[src/rtl/pipe_ctrl_pkg.sv]
// Shared types and constants for the pipeline control unit.
package pipe_ctrl_pkg;

  typedef logic [4:0]  reg_addr_t;
  typedef logic [31:0] word_t;

  typedef enum logic {
    CtrlIdle    = 1'b0,
    CtrlMduWait = 1'b1
  } ctrl_state_e;

  localparam logic      FlushEnable = 1'b1;
  localparam logic      StallEnable = 1'b1;
  localparam reg_addr_t ZeroReg     = 5'd0;
  localparam word_t     ZeroWord    = 32'h0000_0000;
  localparam logic      RstEnable   = 1'b0;

endpackage

[src/rtl/pipe_ctrl_if.sv]
// Hazard inputs and stall/flush/redirect outputs between the pipeline and its control unit.
interface pipe_ctrl_if #(
  parameter int CNT_W = 32
);
  import pipe_ctrl_pkg::*;

  reg_addr_t        id_rs1_raddr_i;
  reg_addr_t        id_rs2_raddr_i;
  logic             id_rs1_re_i;
  logic             id_rs2_re_i;
  reg_addr_t        exe_reg_waddr_i;
  logic             exe_reg_we_i;
  logic             exe_is_load_i;
  logic             exe_jump_i;
  word_t            exe_jump_addr_i;
  logic             mdu_start_i;
  logic             mdu_done_i;

  logic             pc_stall_o;
  logic             if_id_stall_o;
  logic             id_exe_stall_o;
  logic             if_id_flush_o;
  logic             id_exe_flush_o;
  logic             exe_mem_bubble_o;
  logic             pc_redirect_o;
  word_t            pc_redirect_addr_o;
  logic             mdu_err_o;
  logic [CNT_W-1:0] stall_cnt_o;
  logic [CNT_W-1:0] flush_cnt_o;

  modport master (
    output id_rs1_raddr_i, id_rs2_raddr_i, id_rs1_re_i, id_rs2_re_i,
           exe_reg_waddr_i, exe_reg_we_i, exe_is_load_i, exe_jump_i,
           exe_jump_addr_i, mdu_start_i, mdu_done_i,
    input  pc_stall_o, if_id_stall_o, id_exe_stall_o, if_id_flush_o,
           id_exe_flush_o, exe_mem_bubble_o, pc_redirect_o,
           pc_redirect_addr_o, mdu_err_o, stall_cnt_o, flush_cnt_o
  );

  modport slave (
    input  id_rs1_raddr_i, id_rs2_raddr_i, id_rs1_re_i, id_rs2_re_i,
           exe_reg_waddr_i, exe_reg_we_i, exe_is_load_i, exe_jump_i,
           exe_jump_addr_i, mdu_start_i, mdu_done_i,
    output pc_stall_o, if_id_stall_o, id_exe_stall_o, if_id_flush_o,
           id_exe_flush_o, exe_mem_bubble_o, pc_redirect_o,
           pc_redirect_addr_o, mdu_err_o, stall_cnt_o, flush_cnt_o
  );

endinterface

[src/rtl/pipe_ctrl_sat_counter.sv]
// Up-counter that sticks at all-ones; synchronous active-low clear.
module sat_counter #(
  parameter int W = 32
) (
  input  logic         clk,
  input  logic         clr_n,
  input  logic         inc,
  output logic [W-1:0] count
);

  logic [W-1:0] count_reg;

  always_ff @(posedge clk) begin
    if (!clr_n) begin
      count_reg <= '0;
    end else if (inc && (count_reg != '1)) begin
      count_reg <= count_reg + W'(1);
    end
  end

  assign count = count_reg;

endmodule

[src/rtl/pipe_ctrl.sv]
// Pipeline control: load-use bubbles, EXE jump flush/redirect, MDU freeze with watchdog,
// and saturating stall/flush performance counters.
module pipe_ctrl
  import pipe_ctrl_pkg::*;
#(
  parameter int MDU_TIMEOUT = 64,
  parameter int CNT_W       = 32
) (
  input logic        clk_i,
  input logic        rst_i,
  pipe_ctrl_if.slave bus
);

  localparam int              WD_W    = $clog2(MDU_TIMEOUT) + 1;
  localparam logic [WD_W-1:0] WD_LAST = WD_W'(MDU_TIMEOUT - 1);

  ctrl_state_e     state_reg, state_next;
  logic [WD_W-1:0] wd_reg, wd_next;
  logic            err_reg, err_next;

  logic  load_use;
  logic  pc_stall, if_id_stall, id_exe_stall;
  logic  if_id_flush, id_exe_flush, exe_mem_bubble;
  logic  pc_redirect;
  word_t redirect_addr;

  assign load_use = bus.exe_is_load_i && bus.exe_reg_we_i &&
                    (bus.exe_reg_waddr_i != ZeroReg) &&
                    ((bus.id_rs1_re_i && (bus.id_rs1_raddr_i == bus.exe_reg_waddr_i)) ||
                     (bus.id_rs2_re_i && (bus.id_rs2_raddr_i == bus.exe_reg_waddr_i)));

  always_ff @(posedge clk_i) begin
    if (rst_i == RstEnable) begin
      state_reg <= CtrlIdle;
      wd_reg    <= '0;
      err_reg   <= 1'b0;
    end else begin
      state_reg <= state_next;
      wd_reg    <= wd_next;
      err_reg   <= err_next;
    end
  end

  always_comb begin
    state_next     = state_reg;
    wd_next        = wd_reg;
    err_next       = err_reg;
    pc_stall       = 1'b0;
    if_id_stall    = 1'b0;
    id_exe_stall   = 1'b0;
    if_id_flush    = 1'b0;
    id_exe_flush   = 1'b0;
    exe_mem_bubble = 1'b0;
    pc_redirect    = 1'b0;
    redirect_addr  = ZeroWord;

    // Under reset every control is held inactive; the registers clear in the always_ff.
    if (rst_i != RstEnable) begin
      unique case (state_reg)
        CtrlIdle: begin
          if (bus.exe_jump_i) begin
            pc_redirect   = 1'b1;
            redirect_addr = bus.exe_jump_addr_i;
            if_id_flush   = FlushEnable;
            id_exe_flush  = FlushEnable;
          end else if (load_use) begin
            pc_stall     = StallEnable;
            if_id_stall  = StallEnable;
            id_exe_flush = FlushEnable;
          end
          if (bus.mdu_start_i && !bus.mdu_done_i) begin
            state_next = CtrlMduWait;
            wd_next    = '0;
          end
        end
        CtrlMduWait: begin
          // EXE is frozen here, so jump and load-use terms are deliberately not decoded.
          if (bus.mdu_done_i) begin
            state_next = CtrlIdle;
          end else if (wd_reg == WD_LAST) begin
            err_next   = 1'b1;
            state_next = CtrlIdle;
          end else begin
            pc_stall       = StallEnable;
            if_id_stall    = StallEnable;
            id_exe_stall   = StallEnable;
            exe_mem_bubble = 1'b1;
          end
          if (wd_reg != '1) begin
            wd_next = wd_reg + WD_W'(1);
          end
        end
        default: state_next = CtrlIdle;
      endcase
    end
  end

  logic [1:0]       cnt_inc;
  logic [CNT_W-1:0] cnt_val [2];

  assign cnt_inc = {pc_redirect, pc_stall};

  for (genvar gi = 0; gi < 2; gi++) begin : g_cnt
    sat_counter #(.W(CNT_W)) u_cnt (
      .clk   (clk_i),
      .clr_n (rst_i),
      .inc   (cnt_inc[gi]),
      .count (cnt_val[gi])
    );
  end

  assign bus.pc_stall_o         = pc_stall;
  assign bus.if_id_stall_o      = if_id_stall;
  assign bus.id_exe_stall_o     = id_exe_stall;
  assign bus.if_id_flush_o      = if_id_flush;
  assign bus.id_exe_flush_o     = id_exe_flush;
  assign bus.exe_mem_bubble_o   = exe_mem_bubble;
  assign bus.pc_redirect_o      = pc_redirect;
  assign bus.pc_redirect_addr_o = redirect_addr;
  assign bus.mdu_err_o          = err_reg;
  assign bus.stall_cnt_o        = cnt_val[0];
  assign bus.flush_cnt_o        = cnt_val[1];

endmodule

[src/flat_wrapper.sv]
// flat-port wrapper written by rule: the top's interface ports become plain ports
module pipe_ctrl_flat import pipe_ctrl_pkg::*;
#(
  parameter int MDU_TIMEOUT = 64,
  parameter int CNT_W       = 32
)
  (clk_i, rst_i, bus_id_rs1_raddr_i, bus_id_rs2_raddr_i, bus_id_rs1_re_i, bus_id_rs2_re_i, bus_exe_reg_waddr_i, bus_exe_reg_we_i, bus_exe_is_load_i, bus_exe_jump_i, bus_exe_jump_addr_i, bus_mdu_start_i, bus_mdu_done_i, bus_pc_stall_o, bus_if_id_stall_o, bus_id_exe_stall_o, bus_if_id_flush_o, bus_id_exe_flush_o, bus_exe_mem_bubble_o, bus_pc_redirect_o, bus_pc_redirect_addr_o, bus_mdu_err_o, bus_stall_cnt_o, bus_flush_cnt_o);
  pipe_ctrl_if #(.CNT_W(CNT_W)) bus_i ();
  input logic clk_i;
  input logic rst_i;
  input wire logic [$bits(bus_i.id_rs1_raddr_i)-1:0] bus_id_rs1_raddr_i;
  input wire logic [$bits(bus_i.id_rs2_raddr_i)-1:0] bus_id_rs2_raddr_i;
  input wire logic [$bits(bus_i.id_rs1_re_i)-1:0] bus_id_rs1_re_i;
  input wire logic [$bits(bus_i.id_rs2_re_i)-1:0] bus_id_rs2_re_i;
  input wire logic [$bits(bus_i.exe_reg_waddr_i)-1:0] bus_exe_reg_waddr_i;
  input wire logic [$bits(bus_i.exe_reg_we_i)-1:0] bus_exe_reg_we_i;
  input wire logic [$bits(bus_i.exe_is_load_i)-1:0] bus_exe_is_load_i;
  input wire logic [$bits(bus_i.exe_jump_i)-1:0] bus_exe_jump_i;
  input wire logic [$bits(bus_i.exe_jump_addr_i)-1:0] bus_exe_jump_addr_i;
  input wire logic [$bits(bus_i.mdu_start_i)-1:0] bus_mdu_start_i;
  input wire logic [$bits(bus_i.mdu_done_i)-1:0] bus_mdu_done_i;
  output wire logic [$bits(bus_i.pc_stall_o)-1:0] bus_pc_stall_o;
  output wire logic [$bits(bus_i.if_id_stall_o)-1:0] bus_if_id_stall_o;
  output wire logic [$bits(bus_i.id_exe_stall_o)-1:0] bus_id_exe_stall_o;
  output wire logic [$bits(bus_i.if_id_flush_o)-1:0] bus_if_id_flush_o;
  output wire logic [$bits(bus_i.id_exe_flush_o)-1:0] bus_id_exe_flush_o;
  output wire logic [$bits(bus_i.exe_mem_bubble_o)-1:0] bus_exe_mem_bubble_o;
  output wire logic [$bits(bus_i.pc_redirect_o)-1:0] bus_pc_redirect_o;
  output wire logic [$bits(bus_i.pc_redirect_addr_o)-1:0] bus_pc_redirect_addr_o;
  output wire logic [$bits(bus_i.mdu_err_o)-1:0] bus_mdu_err_o;
  output wire logic [$bits(bus_i.stall_cnt_o)-1:0] bus_stall_cnt_o;
  output wire logic [$bits(bus_i.flush_cnt_o)-1:0] bus_flush_cnt_o;
  assign bus_i.id_rs1_raddr_i = bus_id_rs1_raddr_i;
  assign bus_i.id_rs2_raddr_i = bus_id_rs2_raddr_i;
  assign bus_i.id_rs1_re_i = bus_id_rs1_re_i;
  assign bus_i.id_rs2_re_i = bus_id_rs2_re_i;
  assign bus_i.exe_reg_waddr_i = bus_exe_reg_waddr_i;
  assign bus_i.exe_reg_we_i = bus_exe_reg_we_i;
  assign bus_i.exe_is_load_i = bus_exe_is_load_i;
  assign bus_i.exe_jump_i = bus_exe_jump_i;
  assign bus_i.exe_jump_addr_i = bus_exe_jump_addr_i;
  assign bus_i.mdu_start_i = bus_mdu_start_i;
  assign bus_i.mdu_done_i = bus_mdu_done_i;
  assign bus_pc_stall_o = bus_i.pc_stall_o;
  assign bus_if_id_stall_o = bus_i.if_id_stall_o;
  assign bus_id_exe_stall_o = bus_i.id_exe_stall_o;
  assign bus_if_id_flush_o = bus_i.if_id_flush_o;
  assign bus_id_exe_flush_o = bus_i.id_exe_flush_o;
  assign bus_exe_mem_bubble_o = bus_i.exe_mem_bubble_o;
  assign bus_pc_redirect_o = bus_i.pc_redirect_o;
  assign bus_pc_redirect_addr_o = bus_i.pc_redirect_addr_o;
  assign bus_mdu_err_o = bus_i.mdu_err_o;
  assign bus_stall_cnt_o = bus_i.stall_cnt_o;
  assign bus_flush_cnt_o = bus_i.flush_cnt_o;
  pipe_ctrl #(.MDU_TIMEOUT(MDU_TIMEOUT), .CNT_W(CNT_W)) u_core (.clk_i(clk_i), .rst_i(rst_i), .bus(bus_i));
endmodule
[config.mk]
export PLATFORM = asap7
export DESIGN_NAME = pipe_ctrl_flat
export DESIGN_NICKNAME = d
export VERILOG_FILES = /design/src/rtl/pipe_ctrl_pkg.sv /design/src/rtl/pipe_ctrl_if.sv /design/src/rtl/pipe_ctrl_sat_counter.sv /design/src/rtl/pipe_ctrl.sv /design/src/flat_wrapper.sv
export SDC_FILE = /design/constraint.sdc
export NUM_CORES = 1
export LEC_CHECK = 0
export ABC_AREA = 0
export BUFFER_PORTS_ARGS = -buffer_cell BUFx2_ASAP7_75t_R
export CAP_MARGIN = 20
export CORE_MARGIN = 3
export CORE_UTILIZATION = 36
export CORNER = TC
export DETAILED_ROUTE_END_ITERATION = 6
export GPL_ROUTABILITY_DRIVEN = 0
export PLACE_DENSITY = 0.69
export SLEW_MARGIN = 10
export SYNTH_ARGS = -nofsm -noshare
export SYNTH_HDL_FRONTEND = slang
export SYNTH_SLANG_ARGS = --single-unit
export TNS_END_PERCENT = 50
[constraint.sdc]
# times in ps, capacitances in fF
create_clock -name clk_i -period 430 [get_ports clk_i]
set_clock_uncertainty 10 [all_clocks]
set_input_delay 43 -clock clk_i [delete_from_list [all_inputs] [get_ports clk_i]]
set_output_delay 43 -clock clk_i [all_outputs]
set_load 5 [all_outputs]
Word level (Yosys, flattened, before mapping). Index checks and enable logic that the tools add are counted.

Output and inout port bits: 104. Flip-flop bits (word level): 73. Word-level logic and storage cells: 53. Input bits: 56.

Reduce and logical (&&, ||, !) cells: 13. Bitwise logic cells: 2. Multiplexer cells: 22. Add/sub/neg operators: 3. Equality and inequality tests: 8.

Operators with widths (number): $mux 32 (3); $add 32x1->32 const B (2); $ne 32x32->1 const B (2); $mux 1 (14); $mux 7 (2); $pmux 7 s2 (1); $eq 5x5->1 (2); $logic_and 1x1->1 (8); $add 7x1->7 const B (1); $eq 7x6->1 const B (1); $ne 7x7->1 const B (1); $reduce_bool 5->1 (1); $pmux 1 s2 (2); $reduce_and 3->1 (1); $ne 2x1->1 const B (1); $ne 2x2->1 const B (1); $not 1->1 (2); $reduce_and 2->1 (1); $logic_not 1->1 (1); $logic_or 1x1->1 (1).

Logic depth before layout (Yosys ltp). Gate-level depths: netlist of the first run.

Depth after elaboration: 9. Gate-level depth with buffers: 9. Mapped depth without buffers: 7.

Modules after synthesis. Synthesis of the first run repeated with hierarchy kept, for this count alone.

Cells, all modules: 553. Area total of the unflattened synthesis: 67.607 um^2.

Modules (own cells, without submodules): sat_counter (sequential area each 9.331 um^2, times used 2, area an instance 27.308 um^2, cells each 218); pipe_ctrl (sequential area each 2.624 um^2, times used 1, area an instance 12.991 um^2, cells each 117).

Worst setup path before layout of the first run. Ideal clock, no wire load.

Path type: register -> output. Start point: register u_core.wd_reg[0]. End point: output bus_pc_stall_o. Buffers on the path: 3. Arrival: 312.2 ps. Required time: 377.0 ps. Stages on the path, launching flop included: 9. Path slack: 64.8 ps. Path through: DFFHQNx1 -> OR3x2 -> OR5x1 -> AND4x1 -> BUFx3 -> AOI21x1 -> INVx2 -> BUFx6f -> BUFx2.

Word-level cells in the longest chain between the ends: 5.

RTL lines: from (decl) (RTL line pipe_ctrl.sv:18) `logic [WD_W-1:0] wd_reg, wd_next;`; from (signal assigned) (RTL line pipe_ctrl.sv:39) `wd_reg <= wd_next;`; $eq 7x6->1 (RTL line pipe_ctrl.sv:80) `end else if (wd_reg == WD_LAST) begin`; $mux 1 (2 in series); $pmux 1 s2; $mux 1; to (decl) (RTL line flat_wrapper.sv:22) `output wire logic [$bits(bus_i.pc_stall_o)-1:0] bus_pc_stall_o;`.

No other way between the ends.

Worst setup path in the final report of the first run.
Start point: register u_core.wd_reg[2]. End point: output bus_if_id_stall_o.

Word-level cells in the longest chain between the ends: 5.

RTL lines: $eq 7x6->1 (RTL line pipe_ctrl.sv:80); $mux 1 (RTL line pipe_ctrl.sv:80); $mux 1 (RTL line pipe_ctrl.sv:78) `if (bus.mdu_done_i) begin`; $pmux 1 s2 (RTL line pipe_ctrl.sv:59) `unique case (state_reg)`; $mux 1 (RTL line pipe_ctrl.sv:58) `if (rst_i != RstEnable) begin`; to (decl) (RTL line flat_wrapper.sv:23) `output wire logic [$bits(bus_i.if_id_stall_o)-1:0] bus_if_id_stall_o;`.

No other way between the ends.

==> impl_metrics.csv, run 1 <==
group,metric,value,unit
outcome,outcome,"finished, final reports clean",
floorplanning,die_h,19.0,µm
routing,drcViolationCount,0,
sta,whs,11.8,ps
flow_run,drv_cap,0,
clock_network,tritoncts,"built",
floorplanning,num_rows,47,
setup_path,cp.arrival,361,ps
global_routing,grt.total_usage,5.58,%
place,place_ws,64.3,ps
logic_synthesis,ys_types,30,
logic_synthesis,postSynth.asyncResetShare,0,%
clock_network,cts_sinks,73,
place,hpwlAfterDp,1410,µm
routing,via_per_inst,6.69,
logic_synthesis,synth_area,60.9,µm²
power,ir_worst_vdd,0.00199,V
logic_synthesis,yosysWarnings,1,
clock_network,clkLatencyLatePin,64,ps
logic_synthesis,ys_seq_elements,73,
floorplanning,initial_core_util,37.0,%
final_layout,mostFrequentLayoutCells,"BUFx2 (162), INVx1 (74), DFFHQNx1 (73)",
clock_network,cts_max_path_buffers,2,
setup_path,start_kind,"flip-flop",
sta,grt_setup_unrepaired,"no",
power,powerDensity,5870,nW/µm²
floorplanning,core,164,µm²
logic_synthesis,synthesis.nets,554,
global_routing,grt_pass1_vias,4712,
final_layout,num_antenna_cells,0,
setup_path,endpoint_kind,"primary output",
routing,ant_nets,0,
final_layout,drive_gt1_share,46.0,%
setup_path,path_class,"reg2out",
routing,drt_iter0_markers,120,
logic_synthesis,syn_inst,498,
logic_synthesis,syn_avg_cell_area,0.122,µm²
routing,wire_per_inst,2.30,µm
floorplanning,die_x,19.0,µm
routing,num_vias,4994,
global_routing,grt_max_degree,49,
final_layout,largest_reg_flops,64,
routing,drt_wl_total,1710,µm
final_layout,final_common_cell,"BUFx2",
place,port_buffers,159,
clock_network,htree_levels,3,
sta,worst_pin_slew,117,ps
logic_synthesis,ys_seq_area_share,34.9,%
sta,tns,0,ps
global_routing,grt_pass1_wl,2610,µm
sta,hold_viol,0,
final_layout,n_fill_cell,828,
clock_network,cts_buffers,9,
sta,max_freq,2.41,GHz
final_layout,instances_no_fill,746,
routing,drt_first_pass_iters,4,
clock_network,cts-root-buf,"BUFx4",
sta,fin_crit_sh,96.4,%
floorplanning,dieArea,361,µm²
setup_path,crit_fanout,16,
sta,report.final.slew_viol_count,0,
sta,max_slew_margin,63.3,%
power,power.leakage,75.0,nW
final_layout,multiInputGateArea,33.9,µm²
clock_network,cts.clk_slew.worst_paths,23,ps
sta,fin_ws,15.7,ps
floorplanning,io_pins,160,
final_layout,seq_area,21.3,µm²
final_layout,nets,703,
logic_synthesis,synth-main-ff-cell,"DFFHQNx1",
sta,setup_viol,0,
final_layout,syn_to_final_growth,25.7,%
sta,layout_min_cycle_time,414,ps
global_routing,grt_overflow,0,
place,dp_cells,727,
hold_path,min_path_type,"in2reg",
final_layout,finish.utilization,46.6,%
setup_path,worstPathRequired,377,ps
synth_stat cells (5+ instances only):
library cell,n,area [µm²]
AOI21x1,14,1.63
INVx1,74,3.24
DFFHQNx1,73,21.3
AND2x2,41,3.59
OR4x1,29,2.96
NAND2x1,13,1.14
OR2x2,7,0.612
NOR2x1,11,0.962
OA211x2,28,3.27
BUFx2,28,2.04
AND3x1,19,1.66
OA21x2,16,1.63
OAI21x1,32,3.73
AOI211x1,6,1.05
NOR3x1,5,0.802
XNOR2x2,18,2.89
AO21x1,17,1.49
OR3x1,32,2.80
OR5x1,16,1.87
AND4x1,5,0.510
cell families after synthesis:
kind of cell | count (synthesis) | synth area share (%)
xor gates and xnor gates | 18 | 4.74
buffers and inverters | 107 | 9.43
AOI/OAI and AO/OA | 117 | 22.1
and+or+nand+nor | 183 | 28.8
DFF | 73 | 34.9
final timing paths:
kind / start / endpoint / slack [ps] / cells past startpoint
worst max register to register: u_core.g_cnt[0].u_cnt.count[20]$_SDFFE_PN0P_ / u_core.g_cnt[0].u_cnt.count[13]$_SDFFE_PN0P_ / 59 / 7
worst max-delay path: u_core.wd_reg[2]$_SDFFE_PN0P_ / bus_if_id_stall_o / 16 / 6
worst min register to register: u_core.bus.mdu_err_o$_SDFFE_PN0P_ / u_core.bus.mdu_err_o$_SDFFE_PN0P_ / 44 / 1
worst min-delay path: bus_mdu_done_i / u_core.bus.mdu_err_o$_SDFFE_PN0P_ / 12 / 4
power by group:
group,total [W],internal [W],switching (W)
Clock,0.000200,0.000127,0.0000728
Combinational,0.0000476,0.0000217,0.0000258
Sequential,0.000202,0.000201,0.00000150
through the flow:
stage	power, W	cell area, µm²
3_3_place_gp	0.000258	73.6
3_5_place_dp	0.000258	73.6
6_report	0.000450	76.6
2_1_floorplan	0.000242	60.9
5_1_grt	0.000462	76.6
4_1_cts	0.000454	76.5
timing repair:
action                                  4_1_cts  5_1_grt
cloned                                        0        0
resized for setup                             0        2
setup buffers                                 1        0
endpoints found under the setup margin        2        2
endpoints found under the hold margin         3        0
hold buffers                                  2        0
cell type report:
cell class / count / share of cell area (%)
well taps: 94 / 3.58
multi-input cells: 318 / 44.3
clock buffers: 16 / 3.58
flip-flops and latches: 73 / 27.8
inverters: 75 / 4.34
repair buffers: 170 / 16.4
per-layer routing:
layer	share of wire, %	up-vias	wire length [µm]	GRT usage, %
M7	0	-	0	0
M2	40	2599	677	12.0
M3	39	319	669	9.10
M5	2.3	0	39	1.15
M4	19	49	327	5.46
M1	-	2027	-	-
M6	0	0	0	0
worst max-delay path, cell delays in order (launching register included):
cell and delay [ps]:
DFFHQNx1 65, OR3x2 51, OR5x1 55, AND4x1 30
AOI21x1 28, INVx4 25, BUFx2 37
(Power assumes the default switching activity.)
==> run 2, diff against run 1 <==
--- a/config.mk
+++ b/config.mk
@@ -13,7 +13,7 @@
 export CORNER = TC
 export DETAILED_ROUTE_END_ITERATION = 6
 export GPL_ROUTABILITY_DRIVEN = 0
-export PLACE_DENSITY = 0.69
+export PLACE_DENSITY_LB_ADDON = 0.2
 export SLEW_MARGIN = 10
 export SYNTH_ARGS = -nofsm -noshare
 export SYNTH_HDL_FRONTEND = slang
==> run 2 against run 1 <==
Sequential share of layout area grew 0.25 points. Flip-flop and latch count is the same. Hold slack lost 4.5 ps. Register-to-register slack got worse by 4 ps. Clock power is 38% lower. Final area is 0.90% lower. Die area did not move. Non-clock buffer count up 5. Total power decreased by 16%. First-iteration DRC count fell by 26%. Sequential power about the same. Wire length is 0.53% higher. Critical endpoint is now bus_pc_redirect_addr_o[11].
==> impl_metrics.csv, run 2 (same netlist as run 1, synthesis figures left out) <==
group,metric,value,unit
clock_network,htree_levels,3,
setup_path,worstPathRequired,377,ps
setup_path,cp-startpoint,"u_core.state_reg$_SDFF_PN0_",
final_layout,drive_gt1_share,46.5,%
floorplanning,io_pins,160,
sta,fin_ws,17.9,ps
global_routing,grt.total_usage,5.62,%
routing,drt_wl_total,1720,µm
setup_path,start_kind,"flip-flop",
clock_network,cts_buffers,9,
floorplanning,core,164,µm²
clock_network,cts.clk_slew.worst_paths,23,ps
place,port_buffers,159,
routing,ant_nets,0,
setup_path,endpoint_kind,"primary output",
routing,drt_iter0_markers,89,
sta,fin_crit_sh,95.8,%
final_layout,largest_reg_flops,64,
routing,wire_per_inst,2.30,µm
power,ir_worst_vdd,0.00132,V
sta,max_slew_margin,64.5,%
clock_network,tritoncts,"built",
final_layout,n_fill_cell,848,
place,dp_cells,728,
final_layout,nets,708,
final_layout,instances_no_fill,750,
final_layout,final_cell_area,75.9,µm²
global_routing,grt_pass1_wl,2600,µm
sta,hold_viol,0,
setup_path,path_class,"reg2out",
floorplanning,die_x,19.0,µm
sta,report.final.slew_viol_count,0,
sta,setup_viol,0,
global_routing,grt_pass1_vias,4646,
clock_network,cts_max_path_buffers,2,
place,place_area,73.6,µm²
sta,max_freq,2.43,GHz
flow_run,drv_cap,0,
final_layout,mostFrequentLayoutCells,"BUFx2 (161), INVx1 (74), DFFHQNx1 (73)",
routing,drt_first_pass_iters,3,
sta,worst_pin_slew,113,ps
final_layout,num_antenna_cells,0,
sta,tns,0,ps
place,hpwlAfterDp,1420,µm
floorplanning,initial_core_util,37.0,%
routing,drcViolationCount,0,
setup_path,cp.arrival,359,ps
setup_path,crit_fanout,34,
clock_network,cts-root-buf,"BUFx4",
global_routing,grt_overflow,0,
final_layout,syn_to_final_growth,24.6,%
final_layout,final_common_cell,"BUFx2",
floorplanning,die_h,19.0,µm
hold_path,min_path_type,"in2reg",
power,power.leakage,73.8,nW
clock_network,cts_sinks,73,
routing,num_vias,5074,
floorplanning,dieArea,361,µm²
hold_path,worstHoldStart,"rst_i",
floorplanning,num_rows,47,
setup_path,r2r_start,"u_core.g_cnt[0].u_cnt.count[20]$_SDFFE_PN0P_",
routing,via_per_inst,6.77,
power,powerDensity,4950,nW/µm²
sta,grt_setup_unrepaired,"no",
sta,layout_min_cycle_time,412,ps
clock_network,clkLatencyLatePin,63,ps
global_routing,grt_max_degree,49,
outcome,outcome,"finished, final reports clean",
place,place_ws,59.3,ps
## run 2: timing repair
| action | CTS | global route |
|---|---|---|
| hold buffers | 1 | 0 |
| resized for setup | 2 | 0 |
| hold endpoints to repair | 1 | 0 |
| endpoints found under the setup margin | 24 | 2 |
| setup buffers | 0 | 6 |
| pin swaps | 0 | 0 |
## run 2: layer usage
metal / global-route usage (%) / wire, µm / vias up
M1: - / - / 2035
M3: 9.39 / 688 / 310
M5: 1.83 / 66 / 0
M7: 0 / 0 / -
M6: 0 / 0 / 0
M2: 12.0 / 676 / 2671
M4: 4.63 / 291 / 58
## run 2: final cells by class
type / instances / area [µm²] / area share (%)
inverters: 75 / 3.31 / 4.36
clock inverters: 2 / 0.146 / 0.192
repair buffers: 175 / 13.0 / 17.2
multi-input cells: 318 / 34.0 / 44.8
clock buffers: 13 / 1.34 / 1.77
well taps: 94 / 2.74 / 3.61
flip-flops and latches: 73 / 21.3 / 28.1
## run 2: through the flow
stage | power (W) | hold slack, ps | utilization [%]
4_1_cts | 0.000377 | 5.18 | 45.8
5_1_grt | 0.000387 | 6.30 | 46.1
3_5_place_dp | 0.000259 | 45.0 | 44.8
3_3_place_gp | 0.000259 | 44.9 | 44.8
6_report | 0.000376 | 7.32 | 46.1
2_1_floorplan | 0.000242 | 41.9 | -
## run 2: final timing paths
path	end	slack [ps]	cells past startpoint
worst max-delay path	bus_pc_redirect_addr_o[11]	18	5
worst min-delay path	u_core.g_cnt[1].u_cnt.count[23]$_SDFFE_PN0P_	7	2
worst max register to register	u_core.g_cnt[0].u_cnt.count[13]$_SDFFE_PN0P_	55	7
worst min register to register	u_core.bus.mdu_err_o$_SDFFE_PN0P_	44	1
## run 2: where the power goes
group          switching, W  leakage, nW  internal [W]
sequential       0.00000181         16.0      0.000201
combinational     0.0000260         56.2     0.0000223
clock             0.0000702         1.71     0.0000544
## run 2: worst max-delay path: stages (launching register included)
cell and delay [ps]:
DFFHQNx1 97, NAND3x2 51, INVx1 29, BUFx3 44, AND2x2 35, BUFx2 27
==> run 3, diff against run 2 <==
--- a/config.mk
+++ b/config.mk
@@ -14,7 +14,8 @@
 export DETAILED_ROUTE_END_ITERATION = 6
 export GPL_ROUTABILITY_DRIVEN = 0
 export PLACE_DENSITY_LB_ADDON = 0.2
-export SLEW_MARGIN = 10
+export SKIP_CTS_REPAIR_TIMING = 1
+export SLEW_MARGIN = 15
 export SYNTH_ARGS = -nofsm -noshare
 export SYNTH_HDL_FRONTEND = slang
 export SYNTH_SLANG_ARGS = --single-unit
==> constraint.sdc (replaced) <==
# times in ps, capacitances in fF
create_clock -name clk_i -period 480 [get_ports clk_i]
set_clock_uncertainty 10 [all_clocks]
set_input_delay 48 -clock clk_i [delete_from_list [all_inputs] [get_ports clk_i]]
set_output_delay 48 -clock clk_i [all_outputs]
set_load 5 [all_outputs]
==> run 3 against run 2 <==
Sequential power shrank 11%. Flip-flop and latch count is the same. Hold slack gained 10 ps. Global-route usage is essentially flat. Critical path depth is the same. Worst setup slack gained 26 ps. Clock power shrank 9.6%. Die area is the same. First-iteration DRC count shrank 21%. Count of clock-buffer cells in the layout is the same. Combinational power shrank 13%. Utilization shrank 0.63 points.
==> impl_metrics.csv, run 3 (same netlist as run 1, synthesis figures left out) <==
group,metric,value,unit
global_routing,grt_pass1_vias,4683,
setup_path,r2r_slack,72,ps
global_routing,grt_pass1_wl,2590,µm
final_layout,drive_gt1_share,45.5,%
sta,max_freq,2.29,GHz
floorplanning,initial_core_util,37.0,%
routing,drcViolationCount,0,
final_layout,mostFrequentLayoutCells,"BUFx2 (162), INVx1 (74), DFFHQNx1 (73)",
clock_network,clkLatencyLatePin,63,ps
sta,worst_pin_slew,148,ps
global_routing,grt_overflow,0,
sta,max_slew_margin,53.9,%
final_layout,final_cell_area,74.8,µm²
floorplanning,core,164,µm²
sta,setup_viol,0,
clock_network,cts-root-buf,"BUFx4",
sta,grt_setup_unrepaired,"no",
hold_path,min_path_type,"in2reg",
floorplanning,die_h,19.0,µm
setup_path,endpoint_kind,"primary output",
floorplanning,dieArea,361,µm²
power,powerDensity,4500,nW/µm²
flow_run,drv_cap,0,
routing,via_per_inst,6.82,
setup_path,start_kind,"flip-flop",
clock_network,tritoncts,"built",
routing,drt_first_pass_iters,4,
final_layout,num_antenna_cells,0,
routing,num_vias,5046,
floorplanning,num_rows,47,
power,power.leakage,71.9,nW
clock_network,cts_buffers,9,
floorplanning,io_pins,160,
setup_path,path_class,"reg2out",
outcome,outcome,"finished, final reports clean",
routing,wire_per_inst,2.34,µm
final_layout,largest_reg_flops,64,
global_routing,grt.total_usage,5.59,%
routing,drt_iter0_markers,70,
power,ir_worst_vdd,0.00154,V
clock_network,htree_levels,3,
final_layout,final_common_cell,"BUFx2",
place,port_buffers,159,
clock_network,cts_max_path_buffers,2,
sta,fin_crit_sh,91.0,%
final_layout,nets,698,
place,place_area,73.2,µm²
setup_path,worstPathRequired,422,ps
global_routing,grt_max_degree,49,
final_layout,n_fill_cell,840,
place,hpwlAfterDp,1410,µm
sta,report.final.slew_viol_count,0,
floorplanning,die_x,19.0,µm
routing,ant_nets,0,
setup_path,crit_fanout,34,
clock_network,cts.clk_slew.worst_paths,23,ps
final_layout,syn_to_final_growth,22.9,%
sta,hold_viol,0,
clock_network,cts_sinks,73,
sta,tns,0,ps
routing,drt_wl_total,1730,µm
sta,layout_min_cycle_time,437,ps
setup_path,cp.arrival,379,ps
==> run 3: cell count changes in the layout (fill, tap and decap cells not counted), sizes merged <==
cell	before	now
BUF	188	178
==> run 3: routing by layer <==
| metal | vias up | wire length (µm) | global-route usage, % |
|---|---|---|---|
| M6 | 0 | 0 | 0 |
| M2 | 2644 | 658 | 11.2 |
| M4 | 64 | 305 | 4.98 |
| M1 | 2016 | - | - |
| M3 | 322 | 699 | 9.61 |
| M5 | 0 | 66 | 1.86 |
| M7 | - | 0 | 0 |
==> run 3: final cells by class <==
type                       instances  area, µm²  area share [%]
sequential                        73       21.3            28.4
inverter                          75       3.30            4.40
tap                               94       2.74            3.66
multi-input combinational        318       33.9            45.3
clock buffer                      13       1.39            1.85
clock inverter                     2      0.146           0.195
timing repair buffer             165       12.1            16.2
==> run 3: final timing paths <==
path                                     startpoint                                            to  cells past startpoint
setup / recovery        u_core.state_reg$_SDFF_PN0_                    bus_pc_redirect_addr_o[11]                      5
hold / removal                       bus_mdu_done_i             u_core.bus.mdu_err_o$_SDFFE_PN0P_                      4
setup reg to reg      u_core.wd_reg[0]$_SDFFE_PN0P_  u_core.g_cnt[0].u_cnt.count[27]$_SDFFE_PN0P_                      7
hold reg to reg   u_core.bus.mdu_err_o$_SDFFE_PN0P_             u_core.bus.mdu_err_o$_SDFFE_PN0P_                      1
==> run 3: metrics by stage <==
step / worst slack, ps / cells / power, W / hold WS (ps) / utilization, %
global placement: 84.9 / 724 / 0.000231 / 44.4 / 44.5
CTS: 43.2 / 739 / 0.000340 / -1.22 / 45.5
detailed placement: 81.1 / 724 / 0.000231 / 45.1 / 44.5
global route: 26.8 / 740 / 0.000347 / 15.9 / 45.5
finish: 43.4 / 740 / 0.000337 / 17.5 / 45.5
floorplan: 110 / 498 / 0.000217 / 41.9 / -
==> run 3: worst max-delay path, stage by stage, from the launching register on <==
cell and delay (ps):
DFFHQNx1 91, NAND3x1 68, INVx1 32, BUFx3 44, AND2x2 36, BUFx2 27
==> run 3: power breakdown <==
part           switching [W]  internal [W]   total, W
sequential        0.00000154      0.000180   0.000181
clock              0.0000614     0.0000519   0.000113
combinational      0.0000230     0.0000190  0.0000420
total              0.0000859      0.000251   0.000337
